===== config.mk =====
export PLATFORM = asap7
export DESIGN_NAME = palette_lut
export DESIGN_NICKNAME = d
export VERILOG_FILES = /design/src/rtl/palette_pkg.sv /design/src/rtl/palette_blink_timer.sv /design/src/rtl/palette_lut.sv
export SDC_FILE = /design/constraint.sdc
export NUM_CORES = 1
export LEC_CHECK = 0
export BUFFER_PORTS_ARGS = -buffer_cell BUFx3_ASAP7_75t_R
export CAP_MARGIN = 25
export CORE_ASPECT_RATIO = 0.5
export CORE_MARGIN = 1
export CORE_UTILIZATION = 52
export CORNER = TC
export CTS_CLUSTER_DIAMETER = 5
export DETAILED_ROUTE_END_ITERATION = 7
export GPL_ROUTABILITY_DRIVEN = 0
export PLACE_DENSITY_LB_ADDON = 0.05
export SYNTH_ARGS = -nofsm -noshare
export SYNTH_HDL_FRONTEND = slang
export SYNTH_HIERARCHICAL = 1
export SYNTH_MINIMUM_KEEP_SIZE = 0
export SYNTH_SLANG_ARGS = --single-unit

===== constraint.sdc =====
# times in ps, capacitances in fF
create_clock -name clk -period 4530 [get_ports clk]
set_clock_uncertainty 10 [all_clocks]
set_input_delay 453 -clock clk [delete_from_list [all_inputs] [get_ports clk]]
set_output_delay 453 -clock clk [all_outputs]
set_load 5 [all_outputs]

===== src/rtl/palette_pkg.sv =====
// Shared types and constants for the palette lookup: default palette contents,
// palette entry layout and the default blink half-period.
package palette_pkg;

  localparam int BLINK_FRAMES_DEFAULT = 30;
  localparam int DEF_RGB_W            = 24;
  localparam int DEF_ENTRIES          = 16;

  typedef struct packed {
    logic [DEF_RGB_W-1:0] colour;
    logic                 blink;
  } pal_entry_t;

  localparam logic [DEF_RGB_W-1:0] DEFAULT_PALETTE [DEF_ENTRIES] = '{
    24'hFFFFFF, 24'h4CFFFC, 24'h52BAC3, 24'h66989F,
    24'hAAA4AE, 24'h292E31, 24'h3A4342, 24'h000909,
    24'h8FDE5D, 24'h702A00, 24'hD56E45, 24'hBF6540,
    24'hFF6B97, 24'hFB8347, 24'h2F2A4B, 24'hE01F1F
  };

  // Entries beyond the built-in palette come up black with blink cleared.
  function automatic pal_entry_t default_entry(input int idx);
    pal_entry_t e;
    e.blink  = 1'b0;
    e.colour = '0;
    if (idx < DEF_ENTRIES) e.colour = DEFAULT_PALETTE[idx[3:0]];
    return e;
  endfunction

endpackage


===== src/rtl/palette_blink_timer.sv =====
// Frame counter that toggles the blink phase every BLINK_FRAMES frame strobes.
module palette_blink_timer
  import palette_pkg::*;
#(
  parameter int BLINK_FRAMES = BLINK_FRAMES_DEFAULT
) (
  input  logic clk,
  input  logic rst,
  input  logic frame_start_i,
  output logic blink_phase_o
);

  localparam int CNT_W = (BLINK_FRAMES > 1) ? $clog2(BLINK_FRAMES) : 1;
  localparam logic [CNT_W-1:0] LAST = CNT_W'(BLINK_FRAMES - 1);

  logic [CNT_W-1:0] cnt_q, cnt_d;
  logic             phase_q, phase_d;

  always_comb begin
    cnt_d   = cnt_q;
    phase_d = phase_q;
    if (frame_start_i) begin
      if (cnt_q == LAST) begin
        cnt_d   = '0;
        phase_d = ~phase_q;
      end else begin
        cnt_d = cnt_q + CNT_W'(1);
      end
    end
  end

  always_ff @(posedge clk or posedge rst) begin
    if (rst) begin
      cnt_q   <= '0;
      phase_q <= 1'b0;
    end else begin
      cnt_q   <= cnt_d;
      phase_q <= phase_d;
    end
  end

  assign blink_phase_o = phase_q;

endmodule


===== src/rtl/palette_lut.sv =====
// Double-buffered colour palette with a 2-stage pixel lookup pipeline;
// shadow writes are committed to the active bank on a frame strobe.
module palette_lut
  import palette_pkg::*;
#(
  parameter int IDX_W        = 4,
  parameter int RGB_W        = 24,
  parameter int BLINK_FRAMES = BLINK_FRAMES_DEFAULT
) (
  input  logic             clk,
  input  logic             rst,
  input  logic             pix_valid_i,
  input  logic             pix_active_i,
  input  logic [IDX_W-1:0] pix_idx_i,
  input  logic             frame_start_i,
  input  logic             wr_en_i,
  input  logic [IDX_W-1:0] wr_addr_i,
  input  logic [RGB_W-1:0] wr_data_i,
  input  logic             wr_blink_i,
  output logic [RGB_W-1:0] rgb_o,
  output logic             rgb_valid_o,
  output logic             pending_o
);

  localparam int DEPTH = 2 ** IDX_W;

  logic [RGB_W-1:0] active_col [DEPTH];
  logic             active_blk [DEPTH];
  logic             pending_q, pending_d;
  logic             commit;
  logic             blink_phase;

  assign commit = frame_start_i & pending_q;

  // A write in the commit cycle lands in shadow only, so pending must survive.
  always_comb begin
    pending_d = pending_q;
    if (wr_en_i)            pending_d = 1'b1;
    else if (frame_start_i) pending_d = 1'b0;
  end

  always_ff @(posedge clk or posedge rst) begin
    if (rst) pending_q <= 1'b0;
    else     pending_q <= pending_d;
  end

  generate
    for (genvar gi = 0; gi < DEPTH; gi++) begin : g_entry
      localparam pal_entry_t       RST_ENTRY = default_entry(gi);
      localparam logic [RGB_W-1:0] RST_COL   = RGB_W'(RST_ENTRY.colour);

      logic [RGB_W-1:0] sh_col_q, ac_col_q;
      logic             sh_blk_q, ac_blk_q;

      always_ff @(posedge clk or posedge rst) begin
        if (rst) begin
          sh_col_q <= RST_COL;
          sh_blk_q <= RST_ENTRY.blink;
        end else if (wr_en_i && (wr_addr_i == IDX_W'(gi))) begin
          sh_col_q <= wr_data_i;
          sh_blk_q <= wr_blink_i;
        end
      end

      // Commit copies the pre-write shadow value sampled at this edge.
      always_ff @(posedge clk or posedge rst) begin
        if (rst) begin
          ac_col_q <= RST_COL;
          ac_blk_q <= RST_ENTRY.blink;
        end else if (commit) begin
          ac_col_q <= sh_col_q;
          ac_blk_q <= sh_blk_q;
        end
      end

      assign active_col[gi] = ac_col_q;
      assign active_blk[gi] = ac_blk_q;
    end
  endgenerate

  palette_blink_timer #(
    .BLINK_FRAMES(BLINK_FRAMES)
  ) u_blink_timer (
    .clk          (clk),
    .rst          (rst),
    .frame_start_i(frame_start_i),
    .blink_phase_o(blink_phase)
  );

  logic             s1_valid_q, s1_active_q;
  logic [IDX_W-1:0] s1_idx_q;
  logic [RGB_W-1:0] rgb_q, rgb_d;
  logic             rgb_valid_q;

  // Lookup happens at the stage-2 edge, so it sees active as of that edge.
  always_comb begin
    rgb_d = '0;
    if (s1_valid_q && s1_active_q) begin
      if (active_blk[s1_idx_q] && blink_phase) rgb_d = active_col[0];
      else                                     rgb_d = active_col[s1_idx_q];
    end
  end

  always_ff @(posedge clk or posedge rst) begin
    if (rst) begin
      s1_valid_q  <= 1'b0;
      s1_active_q <= 1'b0;
      s1_idx_q    <= '0;
      rgb_q       <= '0;
      rgb_valid_q <= 1'b0;
    end else begin
      s1_valid_q  <= pix_valid_i;
      s1_active_q <= pix_active_i;
      s1_idx_q    <= pix_idx_i;
      rgb_q       <= rgb_d;
      rgb_valid_q <= s1_valid_q;
    end
  end

  assign rgb_o       = rgb_q;
  assign rgb_valid_o = rgb_valid_q;
  assign pending_o   = pending_q;

endmodule


After elaboration in Yosys (flattened, before gate mapping)
Index checks and enable logic that the tools add are counted.

Memory bits (read-only): 0. Memories: 0. Memory bits (writable): 0. Word-level logic and storage cells: 125. Flip-flop bits (word level): 838. Bits in latches: 0.

Multiply operators: 0. Magnitude comparators: 1. Shift-type cells: 0. Multiplexer cells: 11. Div/mod/pow operators: 0. Equal/unequal tests: 16. Add/subtract/negate cells: 1. Bitwise logic cells: 3. Reduce and logical (&&, ||, !) cells: 21.

Operators by type and width (count): $bmux W24 S4 (1); $mux W24 (4); $eq A4 B4 Y1 const B (8); $logic_and A1 B1 Y1 (18); $eq A4 B3 Y1 const B (4); $eq A4 B2 Y1 const B (2); $add A5 B1 Y5 const B (1); $eq A5 B5 Y1 const B (1); $ge A5 B5 Y1 const B (1); $mux W5 (1); $not A4 Y5 (1); $bmux W1 S4 (1); $eq A4 B1 Y1 const B (1); $logic_not A4 Y1 (1); $mux W1 (4); $reduce_and A2 Y1 (1); $reduce_bool A2 Y1 (1); $and A1 B1 Y1 (1); $not A1 Y1 (1).

Logic depth before layout (Yosys ltp)
Depth in word-level cells: 7. Gate-level depth with buffers: 8.

Modules after synthesis
Netlist, hierarchy kept.

By module, submodules not included: palette_lut (times used 1, seq. area each 315.395 sq um, cells an instance 3649, area each 581.815 sq um); palette_blink_timer (times used 1, seq. area each 2.274 sq um, cells an instance 30, area each 4.432 sq um).

Least setup slack after synthesis
No wires, ideal clock.

Kind: input to register. Start point: input port wr_addr_i[2]. End point: register g_entry[5].sh_col_q[18]. Cell stages on the path: 7. Slack: 3869.6 ps. Setup time: 18.9 ps. Buffers on the path: 3. Arrival: 631.5 ps. Cells stage by stage: BUFx2 NAND2x1 OR4x1 BUFx2 BUFx2 NAND2x1 OA21x2.

Word-level cells in the longest chain between the ends: 2.

Ends and longest elaborated chain: start, declared (RTL line palette_lut.sv:17) `input logic [IDX_W-1:0] wr_addr_i,`; $eq A4 B3 Y1 (RTL line palette_lut.sv:59) `end else if (wr_en_i && (wr_addr_i == IDX_W'(gi))) begin`; $logic_and A1 B1 Y1 (RTL line palette_lut.sv:59); end signal, assigned (RTL line palette_lut.sv:60) `sh_col_q <= wr_data_i;`; end, declared (RTL line palette_lut.sv:52) `logic [RGB_W-1:0] sh_col_q, ac_col_q;`.

No other way between the ends. A chain may end at the register's enable or synchronous reset.

==> results.md <==
- # nets final: 4403
- Post-synthesis cell type count: 32
- Peak VDD IR: 0.4013 mV
- Detailed-route wire length: 13600 um
- Share of post-route cells with drive strength above 1: 0.2210
- I/O Buffers: 64
- Largest cells by area after synthesis: DFFASRHQNx1, NAND2x1, AOI21x1
- CP Capture Type: asynchronous set/reset pin
- Hold_sp: s1_valid_q
- Total track usage: 0.1280
- Final hold vios: 0
- Fraction of registers with async set/reset: 1.000
- Maxcap violations: 0
- WS Path Type: input pin to asynchronous set/reset pin
- Critical Path RT: 4582 ps
- Vias in the first global route: 33810
- Setup violators final: 0
- Worst slew pin tran: 401.5 ps
- First-pass GRT wire length: 20460 um
- Synth Area per Inst: 0.1593 um2
- TritonCTS Buffers: 73
- Hold-fix buffers, CTS: 0
- Num ports: 65
- Startpoint Class: input pin
- Leakage: 446.4 nW
- R2r startpoint: s1_idx_q[1]
- Total negative slack: 0 ps
- Clock sinks: 838
- Largest net degree at the start of global routing: 170
- Crit. Startpoint: rst
- Min cycle time layout: 944.6 ps
- First-pass DRT Iterations: 4
- Largest area contributor in the netlist: DFFASRHQNx1
- Area grow syn2layout: 12.23%
- Slew margin rel.: -0.2546
- Post-CTS Setup Inserts: 0
- Clk pin slew, worst setup/hold paths: 14 ps
- Unrepaired setup endpoints after global routing: no
- DR iter-0 viols: 1004
- H-tree Lvls: 3
- Die X: 49.48 um
- Sequential share of the synthesized area: 0.5419
- Seq cells post-synth: 838
- Core footprint: 1114 um2
- CTS root buf: BUFx16f
- Die height: 25.74 um
- Outcome: finished, violations left
- Cells after Synth: 3679
- HPWL Detailed: 7450 um
- DRC viols: 0
- Starting Density: 0.5264
- Clock buffer depth: 3
- Max Freq: 1.059 GHz
- Max-slew violations: 203
- Routed vias: 38950
- Violated checks: max-slew violations
- Antenna Nets Post-Route: 0
- Rows: 87
- Crit path DAT: 997 ps
- Wire per inst: 2.933 um
- Clock Latency Late Sink: 96 ps
- Post-cts gate resize count: 0
- Synth warn: 33
- Final Cycle Share: 0.2085
- Crit-path max FO: 98
- Hold Crit Class: flop to flop
- PD cells: 1087 nW/um2
- CTS tree: done
- # diodes: 0
- Placed Area: 615.1 um2
- Top cell type's share of synthesized area: 0.5419
- Most used flip-flop cell after synthesis: DFFASRHQNx1
- Post-route cell area: 658.0 um2
- Vias per cell: 8.398
- Mapped cell area: 586.2 um2
- GRT Residual Overflow: 0
- Die Area: 1274 um2
worst max-delay path, cell delays in order:
cell and delay, ps:
BUFx3 18, INVx4 56, BUFx3 103, BUFx6f 60
BUFx3 129
Yosys cell counts (all sizes together), types with 2 or more instances:
library cell    n
AO21           11
OA211         217
DFFASRHQN     838
OR5             3
NAND2         628
BUF           356
OAI21           4
XNOR2           2
OA33           48
AOI22          25
OR3             8
AND2           36
AND3          401
OA21          402
AOI221         51
OR4             6
AOI21         399
TIEHI           2
NOR2            3
INV           236
layer usage:
layer | routed length (um) | vias to the layer above | track usage
M2 | 5059 | 22960 | 0.3287
M5 | 245 | 2 | 0.01671
M3 | 6433 | 2638 | 0.2461
M1 | - | 13110 | -
M6 | 3 | 0 | 0
M7 | 0 | - | 0
M4 | 1861 | 245 | 0.04237
kinds of logic after synthesis:
family | after synthesis | share of synthesized area
buffers and inverters | 592 | 0.06342
AND/OR/NAND/NOR | 1087 | 0.1629
other | 2 | 0.0001492
AO/OA/AOI/OAI | 1158 | 0.2311
flip-flops | 838 | 0.5419
XOR/XNOR | 2 | 0.0005471
layout make-up:
cell class                      instances  area [um2]
Tie cell                              838       36.65
Timing Repair Buffer                  130       13.79
Fill cell                            5675       455.8
Inverter                              236       10.51
Sequential cell                       838       317.7
Clock inverter                         43       7.625
Clock buffer                           88       34.03
Tap cell                              218       6.357
Multi-Input combinational cell       2247       231.3
registers in the layout, indices dropped and copies added, names as in the netlist:
signal / flops
g_entry.sh_blk_q: 16
g_entry.ac_col_q: 384
rgb_o: 24
u_blink_timer/blink_phase_o: 1
u_blink_timer/cnt_q: 5
s1_valid_q: 1
rgb_valid_o: 1
s1_active_q: 1
s1_idx_q: 4
g_entry.sh_col_q: 384
g_entry.ac_blk_q: 16
pending_o: 1
path summary, 6_finish.rpt:
| path | to | slack [ps] | depth (start not counted) |
|---|---|---|---|
| worst max-delay path | g_entry[11].sh_col_q[21] | 3585 | 5 |
| worst min-delay path | rgb_valid_o | 38 | 1 |
| worst max register to register | rgb_o[21] | 3917 | 8 |
| worst min register to register | rgb_valid_o | 38 | 1 |
| max in group clk | g_entry[13].ac_col_q[21] | 3747 | 7 |
| min in group asynchronous | u_blink_timer/cnt_q[3] | 365 | 2 |
where the power goes:
part	switching (mW)	total, mW	internal, mW
Combinational	0.0685	0.135	0.0667
Clock	0.0995	0.275	0.176
Sequential	0.0370	0.304	0.267
stage by stage:
step                      cells  hold slack, ps  power (mW)  worst slack [ps]    util
after floorplan            4515           43.22      0.4379             211.1       -
after global placement     4504           43.96      0.4401              3565  0.5523
after detailed placement   4504           45.02      0.4422              3564  0.5523
after CTS                  4635           37.28      0.7147              3662  0.5897
after global routing       4638           42.10      0.7331              3638  0.5908
final                      4638           38.17      0.7150              3585  0.5908
placed cells by master (no fill, tap or decap), drive strengths merged, types with 2 or more instances in the layout:
| cell | instances |
|---|---|
| OR3 | 8 |
| OR5 | 3 |
| XNOR2 | 2 |
| OA211 | 217 |
| OA33 | 48 |
| CKINVDC | 13 |
| AND2 | 36 |
| NOR2 | 3 |
| OA21 | 402 |
| TIEHI | 838 |
| INV | 266 |
| AOI22 | 25 |
| AOI21 | 399 |
| OR4 | 6 |
| OAI21 | 4 |
| AO21 | 11 |
| AOI221 | 51 |
| NAND2 | 628 |
| AND3 | 401 |
| DFFASRHQN | 838 |
| BUF | 218 |
(Power assumes the default switching activity.)
